<file path="src/rtl/mem_arbiter_if.sv">
// Bus bundle for mem_arbiter: CPU port, debug/loader port, memory side, status.
// slave is the arbiter's view; master is the requesters plus the memory.
interface mem_arbiter_if #(
    parameter int ADDR_W = 16,
    parameter int DATA_W = 16
);
    logic              cpu_req;
    logic              cpu_we;
    logic [ADDR_W-1:0] cpu_addr;
    logic [DATA_W-1:0] cpu_wdata;
    logic [DATA_W-1:0] cpu_rdata;
    logic              cpu_ready;

    logic              dbg_req;
    logic              dbg_we;
    logic [ADDR_W-1:0] dbg_addr;
    logic [DATA_W-1:0] dbg_wdata;
    logic [DATA_W-1:0] dbg_rdata;
    logic              dbg_ready;

    logic              mem_en;
    logic              mem_we;
    logic [ADDR_W-1:0] mem_addr;
    logic [DATA_W-1:0] mem_wdata;
    logic [DATA_W-1:0] mem_rdata;

    logic              busy;
    logic              gnt_dbg;

    modport slave (
        input  cpu_req, cpu_we, cpu_addr, cpu_wdata,
        output cpu_rdata, cpu_ready,
        input  dbg_req, dbg_we, dbg_addr, dbg_wdata,
        output dbg_rdata, dbg_ready,
        output mem_en, mem_we, mem_addr, mem_wdata,
        input  mem_rdata,
        output busy, gnt_dbg
    );

    modport master (
        output cpu_req, cpu_we, cpu_addr, cpu_wdata,
        input  cpu_rdata, cpu_ready,
        output dbg_req, dbg_we, dbg_addr, dbg_wdata,
        input  dbg_rdata, dbg_ready,
        input  mem_en, mem_we, mem_addr, mem_wdata,
        output mem_rdata,
        input  busy, gnt_dbg
    );
endinterface

</file>
<file path="src/rtl/mem_arbiter.sv">
// Round-robin arbiter/sequencer for the shared fixed-latency LC-3 memory.
// One access at a time: IDLE -> ISSUE -> WAIT(MEM_LAT) -> DONE.
module mem_arbiter #(
    parameter int ADDR_W  = 16,
    parameter int DATA_W  = 16,
    parameter int MEM_LAT = 3
) (
    input  logic         clk,
    input  logic         reset,
    mem_arbiter_if.slave bus
);
    typedef enum logic [1:0] {IDLE, ISSUE, WAIT, DONE} state_t;

    localparam logic [3:0] LAT_M1 = 4'(MEM_LAT - 1);

    state_t            state;
    state_t            state_nxt;
    logic [3:0]        cnt;
    logic              gnt_dbg;
    logic              we_q;
    logic [ADDR_W-1:0] addr_q;
    logic [DATA_W-1:0] wdata_q;
    logic [DATA_W-1:0] cpu_rdata_q;
    logic [DATA_W-1:0] dbg_rdata_q;
    logic              any_req;
    logic              pick_dbg;
    logic              mem_en;
    logic              mem_we;
    logic              cpu_ready;
    logic              dbg_ready;

    assign any_req  = bus.cpu_req | bus.dbg_req;
    // On a tie, the port that did not own the last grant wins.
    assign pick_dbg = bus.dbg_req & (~bus.cpu_req | ~gnt_dbg);

    always_ff @(posedge clk) begin
        if (reset) state <= IDLE;
        else       state <= state_nxt;
    end

    always_comb begin
        state_nxt = state;
        mem_en    = 1'b0;
        mem_we    = 1'b0;
        cpu_ready = 1'b0;
        dbg_ready = 1'b0;
        unique case (state)
            IDLE:  if (any_req) state_nxt = ISSUE;
            ISSUE: begin
                state_nxt = WAIT;
                mem_en    = 1'b1;
                mem_we    = we_q;
            end
            WAIT:  if (cnt == 4'd0) state_nxt = DONE;
            DONE:  begin
                state_nxt = IDLE;
                cpu_ready = ~gnt_dbg;
                dbg_ready = gnt_dbg;
            end
            default: state_nxt = IDLE;
        endcase
    end

    always_ff @(posedge clk) begin
        if (reset) begin
            gnt_dbg     <= 1'b1;
            we_q        <= 1'b0;
            addr_q      <= '0;
            wdata_q     <= '0;
            cnt         <= 4'd0;
            cpu_rdata_q <= '0;
            dbg_rdata_q <= '0;
        end else begin
            unique case (state)
                IDLE: if (any_req) begin
                    gnt_dbg <= pick_dbg;
                    we_q    <= pick_dbg ? bus.dbg_we    : bus.cpu_we;
                    addr_q  <= pick_dbg ? bus.dbg_addr  : bus.cpu_addr;
                    wdata_q <= pick_dbg ? bus.dbg_wdata : bus.cpu_wdata;
                end
                ISSUE: cnt <= LAT_M1;
                WAIT: begin
                    if (cnt != 4'd0) begin
                        cnt <= cnt - 4'd1;
                    end else if (!we_q) begin
                        if (gnt_dbg) dbg_rdata_q <= bus.mem_rdata;
                        else         cpu_rdata_q <= bus.mem_rdata;
                    end
                end
                default: ;
            endcase
        end
    end

    assign bus.mem_en    = mem_en;
    assign bus.mem_we    = mem_we;
    assign bus.mem_addr  = addr_q;
    assign bus.mem_wdata = wdata_q;
    assign bus.cpu_rdata = cpu_rdata_q;
    assign bus.dbg_rdata = dbg_rdata_q;
    assign bus.cpu_ready = cpu_ready;
    assign bus.dbg_ready = dbg_ready;
    assign bus.busy      = (state != IDLE);
    assign bus.gnt_dbg   = gnt_dbg;
endmodule

</file>
<file path="src/flat_wrapper.sv">
// flat-port wrapper written by rule: the top's interface ports become plain ports
module mem_arbiter_flat 
#(
    parameter int ADDR_W  = 16,
    parameter int DATA_W  = 16,
    parameter int MEM_LAT = 3
)
  (clk, reset, bus_cpu_req, bus_cpu_we, bus_cpu_addr, bus_cpu_wdata, bus_cpu_rdata, bus_cpu_ready, bus_dbg_req, bus_dbg_we, bus_dbg_addr, bus_dbg_wdata, bus_dbg_rdata, bus_dbg_ready, bus_mem_en, bus_mem_we, bus_mem_addr, bus_mem_wdata, bus_mem_rdata, bus_busy, bus_gnt_dbg);
  mem_arbiter_if #(.ADDR_W(ADDR_W), .DATA_W(DATA_W)) bus_i ();
  input  logic clk;
  input  logic reset;
  input wire logic [$bits(bus_i.cpu_req)-1:0] bus_cpu_req;
  input wire logic [$bits(bus_i.cpu_we)-1:0] bus_cpu_we;
  input wire logic [$bits(bus_i.cpu_addr)-1:0] bus_cpu_addr;
  input wire logic [$bits(bus_i.cpu_wdata)-1:0] bus_cpu_wdata;
  output wire logic [$bits(bus_i.cpu_rdata)-1:0] bus_cpu_rdata;
  output wire logic [$bits(bus_i.cpu_ready)-1:0] bus_cpu_ready;
  input wire logic [$bits(bus_i.dbg_req)-1:0] bus_dbg_req;
  input wire logic [$bits(bus_i.dbg_we)-1:0] bus_dbg_we;
  input wire logic [$bits(bus_i.dbg_addr)-1:0] bus_dbg_addr;
  input wire logic [$bits(bus_i.dbg_wdata)-1:0] bus_dbg_wdata;
  output wire logic [$bits(bus_i.dbg_rdata)-1:0] bus_dbg_rdata;
  output wire logic [$bits(bus_i.dbg_ready)-1:0] bus_dbg_ready;
  output wire logic [$bits(bus_i.mem_en)-1:0] bus_mem_en;
  output wire logic [$bits(bus_i.mem_we)-1:0] bus_mem_we;
  output wire logic [$bits(bus_i.mem_addr)-1:0] bus_mem_addr;
  output wire logic [$bits(bus_i.mem_wdata)-1:0] bus_mem_wdata;
  input wire logic [$bits(bus_i.mem_rdata)-1:0] bus_mem_rdata;
  output wire logic [$bits(bus_i.busy)-1:0] bus_busy;
  output wire logic [$bits(bus_i.gnt_dbg)-1:0] bus_gnt_dbg;
  assign bus_i.cpu_req = bus_cpu_req;
  assign bus_i.cpu_we = bus_cpu_we;
  assign bus_i.cpu_addr = bus_cpu_addr;
  assign bus_i.cpu_wdata = bus_cpu_wdata;
  assign bus_cpu_rdata = bus_i.cpu_rdata;
  assign bus_cpu_ready = bus_i.cpu_ready;
  assign bus_i.dbg_req = bus_dbg_req;
  assign bus_i.dbg_we = bus_dbg_we;
  assign bus_i.dbg_addr = bus_dbg_addr;
  assign bus_i.dbg_wdata = bus_dbg_wdata;
  assign bus_dbg_rdata = bus_i.dbg_rdata;
  assign bus_dbg_ready = bus_i.dbg_ready;
  assign bus_mem_en = bus_i.mem_en;
  assign bus_mem_we = bus_i.mem_we;
  assign bus_mem_addr = bus_i.mem_addr;
  assign bus_mem_wdata = bus_i.mem_wdata;
  assign bus_i.mem_rdata = bus_mem_rdata;
  assign bus_busy = bus_i.busy;
  assign bus_gnt_dbg = bus_i.gnt_dbg;
  mem_arbiter #(.ADDR_W(ADDR_W), .DATA_W(DATA_W), .MEM_LAT(MEM_LAT)) u_core (.clk(clk), .reset(reset), .bus(bus_i));
endmodule
</file>
<file path="config.mk">
export PLATFORM = asap7
export DESIGN_NAME = mem_arbiter_flat
export DESIGN_NICKNAME = d
export VERILOG_FILES = /design/src/rtl/mem_arbiter_if.sv /design/src/rtl/mem_arbiter.sv /design/src/flat_wrapper.sv
export SDC_FILE = /design/constraint.sdc
export NUM_CORES = 1
export LEC_CHECK = 0
export BUFFER_PORTS_ARGS = -buffer_cell BUFx2_ASAP7_75t_R
export CAP_MARGIN = 40
export CORE_MARGIN = 1
export CORE_UTILIZATION = 56
export CORNER = WC
export DETAILED_ROUTE_END_ITERATION = 6
export HOLD_SLACK_MARGIN = 12.0
export PLACE_DENSITY = 0.88
export SYNTH_ARGS = -nofsm -noshare
export SYNTH_HDL_FRONTEND = slang
export SYNTH_SLANG_ARGS = --single-unit
</file>
<file path="constraint.sdc">
# times in ps, capacitances in fF
create_clock -name clk -period 1140 [get_ports clk]
set_clock_uncertainty 5 [all_clocks]
set_input_delay 342 -clock clk [delete_from_list [all_inputs] [get_ports clk]]
set_output_delay 342 -clock clk [all_outputs]
set_load 0.5 [all_outputs]
</file>
; Yosys cells after proc, flatten, opt, wreduce, memory -nomap -nowiden
; Index checks and enable logic that the tools add are counted.
[classes]
n_addsub = 1
mul = 0
n_div = 0
order_cmp = 0
eq_ne = 6
n_shift = 0
muxes = 12
bitwise = 7
n_reduce_logical = 10
[op_table]
columns = operator, count
row1 = 16-bit two-way mux, 2
row2 = 2-bit one-hot mux with 4 select lines, 1
row3 = 4-bit one-hot mux with 2 select lines, 1
row4 = 4-bit AND reduction, 2
row5 = 2-bit by 1-bit inequality test with 1-bit output (second input constant), 3
row6 = 2-bit AND reduction, 3
row7 = 1-bit two-way mux, 5
row8 = 2-bit equality test (second input constant), 2
row9 = 4-bit zero test, 1
row10 = 2-bit two-way mux, 2
row11 = 4-bit two-way mux, 1
row12 = 1-bit inverter, 4
row13 = 2-bit nonzero test, 2
row14 = 4-bit nonzero test, 1
row15 = 4-bit by 1-bit subtractor with 4-bit output (second input constant), 1
row16 = 2-bit by 1-bit equality test with 1-bit output (second input constant), 1
row17 = 2-bit zero test, 1
row18 = 1-bit bitwise OR, 2
row19 = 1-bit bitwise AND, 1
[word_totals]
regBits = 72
latchBits = 0
ram_bits = 0
romBits = 0
in_bits = 86
memories = 0

; Logic depth before layout (Yosys ltp)
; Gate-level depths: netlist of the first run.
[logic_depth]
depth_word = 4
depth_mapped = 8
mapped_depth_nobuf = 4

; Worst setup path before layout of the first run
; No wires, ideal clock.
[synth_path]
kind = input-to-reg
startpoint = input port bus_cpu_req
endpoint = register u_core.wdata_q[4], in the netlist u_core.bus.mem_wdata[4]
setup_ps = 27.6
t_arrival_ps = 541.9
setup_slack_ps = 565.5
cell_stages = 6
n_path_buf = 2
path_cell_list = INVx1 OA21x2 BUFx2 AO21x1 OA211x2 BUFx2
[synth_via]
elab_chain_cells = 4
[synth_lines]
columns = item, line_no
row1 = "start, declared", flat_wrapper.sv:12  ; input wire logic [$bits(bus_i.cpu_req)-1:0] bus_cpu_req;
row2 = 1-bit inverter, mem_arbiter.sv:34  ; assign pick_dbg = bus.dbg_req & (~bus.cpu_req | ~gnt_dbg);
row3 = 1-bit bitwise OR, mem_arbiter.sv:34
row4 = 1-bit bitwise AND, mem_arbiter.sv:34
row5 = 16-bit two-way mux, mem_arbiter.sv:79  ; wdata_q <= pick_dbg ? bus.dbg_wdata : bus.cpu_wdata;
row6 = "end signal, assigned", mem_arbiter.sv:79
row7 = "end, declared", mem_arbiter.sv:22  ; logic [DATA_W-1:0] wdata_q;
; Parallel ways exist; a longest one is shown, timed or not.
; A chain may end at the register's enable or synchronous reset.

; Worst setup path in the final report of the first run
[layout_path]
startpoint = register u_core.state[0]
endpoint = output port bus_mem_en
[layout_via]
elab_chain_cells = 2
[layout_lines]
columns = item, line_no
row1 = "start, declared", mem_arbiter.sv:16  ; state_t state;
row2 = "start signal, assigned", mem_arbiter.sv:38  ; else state <= state_nxt;
row3 = 2-bit by 1-bit equality test with 1-bit output, mem_arbiter.sv:47  ; unique case (state)
row4 = 1-bit two-way mux, mem_arbiter.sv:47
row5 = "end, declared", flat_wrapper.sv:24  ; output wire logic [$bits(bus_i.mem_en)-1:0] bus_mem_en;
; No other way between the ends.

==> impl_metrics.toml, run 1 <==
[run_status]
outcome = "finished clean"

[clocking]
path_clk_slew_ps = 56
ctsHoldBuffers = 0
clock-sinks = 72
clk_path_buf_depth = 2
postCtsSetupBuffers = 0
cts-root-buf = "BUFx2"
tritoncts = "built"
cts_max_level = 3
clk_latency_ps = 96
numCtsBuffers = 9
cts_resized = 0

[power_and_ir_drop]
switching_share_pct = 26.9
internal-power_uw = 119
power.total_uw = 163
clkPwrFrac_pct = 27.0
peakVddDrop_mv = 1.00
p_leak_nw = 840
p_sw_uw = 44.0
combPwrFrac_pct = 27.9
power_density_mw_per_mm2 = 2580
power_frac_seq_pct = 45.0

[synthesis]
syn-cell-area_um2 = 56.4
avgSynthCellArea_um2 = 0.119
yosysSeqAreaShare_pct = 37.2
ys_types = 25
synth_nets = 560
postSynthCellCount = 474
ys_ff_latch = 72
yosys_warnings = 1

[timing]
setup_viol = 0
worst_pin_slew_ps = 274
layout_min_cycle_time_ps = 745
finalHoldViolCount = 0
max_freq_mhz = 1340
fin_crit_sh_pct = 65.4
rsz0062_at_grt = "false"
relSlewSlack_pct = 14.3
maxSlewViolCount = 0
setup_tns_ps = 0

[critical_path]
cpMostUsedCell = "INVx1"
crit_chain = "INVx1, NAND2x1, INVx1, BUFx2"
required_ps = 793
path_class = "register to output pin"
cp_num_buf_inv = 3
crit_fanout = 12
max_stage_delay_ps = 146
start_kind = "register"
critPathArrivalTime_ps = 398
cpLargestDelayFamily = "flip-flops"
cp_slowest_cell = "DFFHQNx1"
cp-end-kind = "output pin"

[die]
start_util_pct = 58.1
die_h_um = 12.0
placementRows = 36
dieArea_um2 = 145
die-width_um = 12.0
ios = 156
design.core.area_um2 = 97.1

[layout]
drive_gt1_share_pct = 60.6
diodes = 0
syn_to_final_growth_pct = 12.4
fin_area_um2 = 63.4
layout.nets = 637
final.fill_count = 475
stdcell_count = 628

[place]
io_buffers = 155
dpl.cell_count = 612
dp_hpwl_um = 821
dpl-instance-area_um2 = 61.4
gp_congestion = 0.551

[global_route]
grt_pass1_vias = 4002
grt_max_degree = 69
grtUsageTotal_pct = 9.23
grt_pass1_wl_mm = 1.78
overflow = 0

[routing]
drtIter0Drc = 126
avgViaCountPerCell = 6.28
drtAntennaViolNets = 0
wire_per_inst_um = 1.74
drt_pass1_iterations = 3
drcViolationCount = 0
routed_wirelength_mm = 1.09
vias = 3943

[job]
cap_violations = 0

[min_path]
hold_path_class = "register to register"
==> stage by stage <==
stage          worst slack [ps]  utilization, %  hold slack [ps]
2_1_floorplan               566               -              107
3_3_place_gp                495            63.3              112
3_5_place_dp                486            63.3              111
4_1_cts                     394            65.3              113
5_1_grt                     374            65.3              119
6_report                    395            65.3              115
==> cell families after synthesis <==
kind of cell | count (synthesis) | synth area share (%)
flops | 72 | 37.2
simple gates | 122 | 19.9
compound gates | 111 | 21.0
buf+inv | 169 | 21.9
==> worst reg2reg max path, delay by kind of cell, from the launching register on <==
family	cells	stage delay, ps
compound gates	3	130
flops	1	142
simple gates	1	70
buf+inv	1	98
==> flip-flops by register name, summed over array words and instances, names as in the netlist <==
name and cells:
u_core.bus.mem_wdata 16, u_core.we_q 1, u_core.state 2, u_core.bus.dbg_rdata 16, u_core.cnt 4, u_core.bus.cpu_rdata 16
u_core.bus.mem_addr 16, u_core.bus.gnt_dbg 1
==> metal layers <==
metal  vias up  global-route usage [%]  wire [um]  share of wire (%)
M1        1615                       -          -                  -
M2        1972                    20.2        425                 39
M3         276                    16.0        461                 42
M4          80                    4.81        134                 12
M5           0                    4.74         70                6.4
M6           0                       0          0                  0
M7           -                       0          0                  0
==> cell type report <==
class / count / area, um^2 / share of cell area [%]
flip-flops and latches: 72 / 21.0 / 33.1
well taps: 72 / 2.10 / 3.31
clock inverters: 2 / 0.146 / 0.230
multi-input cells: 233 / 23.1 / 36.4
repair buffers: 157 / 11.5 / 18.1
inverters: 78 / 3.79 / 5.98
clock buffers: 14 / 1.82 / 2.87
==> layout by cell type (no fill, tap or decap), types with 3 or more instances in the layout <==
cell / n
AND2x2: 34
AND3x1: 6
AO21x1: 37
BUFx10: 3
BUFx2: 165
DFFHQNx1: 72
INVx1: 55
INVx2: 22
NAND2x1: 36
OA211x2: 65
OA21x2: 4
OR2x2: 33
OR3x1: 4
==> power groups by stage <==
stage	clock (mW)	combinational, mW	sequential (mW)
global placement	0	0.0450	0.0761
detailed placement	0	0.0456	0.0762
global route	0.0464	0.0481	0.0742
floorplan	0	0.0415	0.0751
CTS	0.0445	0.0457	0.0737
finish	0.0442	0.0457	0.0736
==> cell usage after synthesis (all sizes together) <==
library cell,instances,share of area (%)
AND3,6,0.93
INV,78,6.7
OR4,2,0.41
OA211,65,13
AND5,2,1.0
OR3,4,0.62
NOR2,2,0.31
AND2,34,5.3
NAND2,36,5.6
OA21,4,0.72
OR2,33,5.1
OAI21,2,0.41
AOI21,2,0.41
AO221,1,0.26
DFFHQN,72,37
AO21,37,5.7
AND4,2,0.39
BUF,91,15
OR5,1,0.21
==> final timing paths <==
kind / from / end / slack, ps / cells after the start
max: u_core.state[0] / bus_mem_en / 395 / 4
min: u_core.cnt[3] / u_core.cnt[3] / 115 / 3
max reg2reg: u_core.state[1] / u_core.bus.mem_wdata[7] / 671 / 5
min reg2reg: u_core.cnt[3] / u_core.cnt[3] / 115 / 3
Power figures use the tool's default switching activity.
==> inputs of run 2 (changes only) <==
Settings changed: CORE_UTILIZATION 56 to 47, PLACE_DENSITY 0.88 to 0.79.
Clock period 1140 ps to 600 ps, I/O delays scaled along.
==> impl_metrics.toml, run 2 (synthesized netlist as in run 1, its figures left out) <==
[clocking]
ctsHoldBuffers = 0
cts_max_level = 3
path_clk_slew_ps = 35
clk_latency_ps = 90
cts-root-buf = "BUFx4"
numCtsBuffers = 9
clock-sinks = 72
cts_resized = 0
tritoncts = "built"
clk_path_buf_depth = 2
postCtsSetupBuffers = 0

[layout]
diodes = 0
mostFrequentLayoutCell = "BUFx2"
syn_to_final_growth_pct = 13.2
drive_gt1_share_pct = 60.8
layout_common_cells = "BUFx2 (158), DFFHQNx1 (72), OA211x2 (65), INVx1 (55), AO21x1 (37)"
layout.nets = 639

[place]
dp_hpwl_um = 845
io_buffers = 155
gp_congestion = 0.550

[timing]
setup_tns_ps = 0
maxSlewViolCount = 0
relSlewSlack_pct = 41.5
rsz0062_at_grt = "false"
fin_crit_sh_pct = 94.2
worst_pin_slew_ps = 187
setup_viol = 0
max_freq_mhz = 1770
layout_min_cycle_time_ps = 565
finalHoldViolCount = 0
holdWs_ps = 109

[global_route]
grt_pass1_wl_mm = 1.77
grt_pass1_vias = 3962
grtUsageTotal_pct = 8.18
overflow = 0
grt_max_degree = 66

[routing]
drcViolationCount = 0
routed_wirelength_mm = 1.12
drtAntennaViolNets = 0
avgViaCountPerCell = 6.14
drtIter0Drc = 116
drt_pass1_iterations = 2
vias = 3915
wire_per_inst_um = 1.75

[run_status]
outcome = "finished clean"

[critical_path]
start_kind = "register"
rrSetupSlack_ps = 159
path_class = "register to output pin"
required_ps = 415
crit_fanout = 12
critPathArrivalTime_ps = 380
cp-end-kind = "output pin"

[power_and_ir_drop]
p_leak_nw = 844
power_density_mw_per_mm2 = 4870
peakVddDrop_mv = 2.17

[job]
cap_violations = 0

[die]
dieArea_um2 = 168
ios = 156
die_h_um = 13.0
start_util_pct = 47.9
placementRows = 40
design.core.area_um2 = 118
die-width_um = 13.0

[min_path]
hold_path_class = "input port to register"
## run 2: metal layers
metal | wire length (um) | part of all wire, % | track usage (%) | vias to the layer above
M1 | - | - | - | 1619
M2 | 399 | 36 | 16.5 | 1939
M3 | 471 | 42 | 14.4 | 283
M4 | 187 | 17 | 6.29 | 74
M5 | 59 | 5.3 | 3.53 | 0
M6 | 0 | 0 | 0 | 0
M7 | 0 | 0 | 0 | -
## run 2: final timing paths
path / start / endpoint / cells after the start
min: reset / u_core.state[1] / 2
min reg2reg: u_core.cnt[3] / u_core.cnt[3] / 3
max reg2reg: u_core.state[1] / u_core.bus.mem_wdata[7] / 5
max: u_core.state[0] / bus_mem_en / 4
## run 2: final cells by class
class / count / area [um^2]
Clock buffer: 16 / 2.00
Fill cell: 657 / 53.9
Inverter: 78 / 3.79
Multi-Input combinational cell: 233 / 23.1
Sequential cell: 72 / 21.0
Tap cell: 80 / 2.33
Timing Repair Buffer: 159 / 11.7
## run 2: critical path: stages, from the launching register on
cell      delay (ps)
DFFHQNx1         138
INVx1             57
NAND2x1           43
INVx1             20
BUFx2             31
## run 2: report_power, final
group          leakage [nW]  internal [mW]  switching (mW)
Sequential              195          0.131         0.00922
Clock                  35.6         0.0477          0.0371
Combinational           614         0.0501          0.0350
## run 2: through the flow
step                power [mW]  cells  util, %  setup slack, ps  area (um^2)
finish                   0.311    638     54.2             34.9         63.9
global route             0.321    638     54.2             12.9         63.9
CTS                      0.312    638     54.2             31.4         63.9
detailed placement       0.230    622     52.5              134         61.9
global placement         0.229    622     52.5              135         61.9
floorplan                0.221    474        -              188         56.4
==> inputs of run 3 (changes only) <==
Settings changed: ABC_AREA from default to 1.
==> impl_metrics.toml, run 3 <==
[synthesis]
synthFlopType = "DFFHQNx1"
avgSynthCellArea_um2 = 0.122
syn-cell-area_um2 = 57.3
yosys.area.top_type = "DFFHQNx1"
ys_types = 26
synth_commonest_cells = "INVx1 (104), DFFHQNx1 (72), OA21x2 (68)"
synth_nets = 554
synthTopCellsByArea = "DFFHQNx1 (37%), OAI21x1 (14%), OA21x2 (12%)"
yosys_warnings = 1
ys_ff_latch = 72
yosysSeqAreaShare_pct = 36.7
async_reset_ff_share_pct = 0
synth_top_area_share_pct = 36.7
synthMostInstantiatedCell = "INVx1"
postSynthCellCount = 468

[timing]
finalHoldViolCount = 0
relSlewSlack_pct = 26.1
fin_crit_sh_pct = 86.9
setup_tns_ps = 0
setup_viol = 0
max_freq_mhz = 1920
maxSlewViolCount = 0
worst_pin_slew_ps = 237
rsz0062_at_grt = "false"
layout_min_cycle_time_ps = 521

[job]
cap_violations = 0

[place]
gp_congestion = 0.548
io_buffers = 155
dpl-instance-area_um2 = 68.8
dp_hpwl_um = 874

[global_route]
grt_max_degree = 39
grt_pass1_wl_mm = 1.83
overflow = 0
grt_pass1_vias = 4150
grtUsageTotal_pct = 8.29

[layout]
diodes = 0
layout_common_cells = "BUFx2 (155), INVx1 (103), DFFHQNx1 (72), OA21x2 (68), OAI21x1 (67)"
drive_gt1_share_pct = 55.5
layout.nets = 700
syn_to_final_growth_pct = 25.1
mostFrequentLayoutCell = "BUFx2"
fin_area_um2 = 71.6

[critical_path]
path_class = "register to output pin"
critPathArrivalTime_ps = 336
start_kind = "register"
cp-end-kind = "output pin"
crit_fanout = 5
required_ps = 415

[clocking]
clock-sinks = 72
cts_resized = 0
cts_max_level = 3
ctsHoldBuffers = 0
path_clk_slew_ps = 34
clk_latency_ps = 92
cts-root-buf = "BUFx4"
tritoncts = "built"
clk_path_buf_depth = 2
numCtsBuffers = 9
postCtsSetupBuffers = 0

[power_and_ir_drop]
p_sw_uw = 86.1
combPwrFrac_pct = 26.5
internal-power_uw = 252
clkPwrFrac_pct = 34.2
p_leak_nw = 941
power.total_uw = 339
power_frac_seq_pct = 39.3
peakVddDrop_mv = 2.67
switching_share_pct = 25.4
power_density_mw_per_mm2 = 4730

[routing]
avgViaCountPerCell = 5.76
drcViolationCount = 0
drtAntennaViolNets = 0
drtIter0Drc = 73
wire_per_inst_um = 1.56
routed_wirelength_mm = 1.09
drt_pass1_iterations = 3
vias = 4017

[die]
start_util_pct = 48.4
placementRows = 40
design.core.area_um2 = 118
dieArea_um2 = 170
die-width_um = 13.0
die_h_um = 13.0
ios = 156

[min_path]
hold_path_class = "register to register"

[run_status]
outcome = "finished clean"
==> run 3: changes by cell type after synthesis, sizes merged, moves of 32 or more <==
cell	change
NAND2	-32
OR2	-32
OA211	-65
AND2	+32
OA21	+64
AO21	-34
OAI21	+65
BUF	-64
NOR2	+39
==> run 3: layer usage <==
layer	GRT usage [%]	vias to the layer above	wire length [um]	part of all wire, %
M1	-	1715	-	-
M2	17.4	1975	420	38
M3	14.6	257	450	41
M4	5.19	70	156	14
M5	4.01	0	65	6.0
M6	0	0	0	0
M7	0	-	0	0
==> run 3: kinds of logic after synthesis <==
kind of cell    Yosys count  synth area share [%]
buf+inv                 132                  13.2
xor+xnor                  2                 0.560
flops                    72                  36.7
compound gates          141                  26.8
simple gates            121                  22.7
==> run 3: worst paths after layout <==
check / start / endpoint / slack, ps / depth (start not counted)
worst min register to register: u_core.cnt[3] / u_core.cnt[3] / 94 / 2
worst max-delay path: u_core.state[1] / bus_mem_en / 79 / 3
worst min-delay path: u_core.cnt[3] / u_core.cnt[3] / 94 / 2
worst max register to register: u_core.state[0] / u_core.bus.dbg_rdata[6] / 168 / 5
==> run 3: cell type report <==
cell class                 instances  area [um^2]
fill                             613         46.8
timing repair buffer             162         12.1
multi-input combinational        264         28.7
inverter                         105         4.64
clock buffer                      15         2.84
sequential                        72         21.0
tap                               80         2.33
==> run 3: critical path, stage by stage, from the launching register on <==
cell and delay (ps):
DFFHQNx1 123, INVx1 46, NOR2x1 36, BUFx2 40
==> run 3: stage by stage <==
step	hold slack (ps)	utilization (%)	setup slack, ps	cells
final	93.9	60.5	78.8	698
after detailed placement	93.8	58.1	95.1	683
after global routing	98.2	60.5	57.6	698
after global placement	93.5	58.1	98.5	683
after CTS	94.6	60.5	72.5	698
after floorplan	90.7	-	204	468
==> run 3: power groups by stage <==
stage          clock network [mW]  logic [mW]  registers [mW]
2_1_floorplan                   0      0.0694           0.137
3_3_place_gp                    0      0.0892           0.138
3_5_place_dp                    0      0.0902           0.138
4_1_cts                     0.117      0.0905           0.133
5_1_grt                     0.121      0.0950           0.134
6_report                    0.116      0.0896           0.133
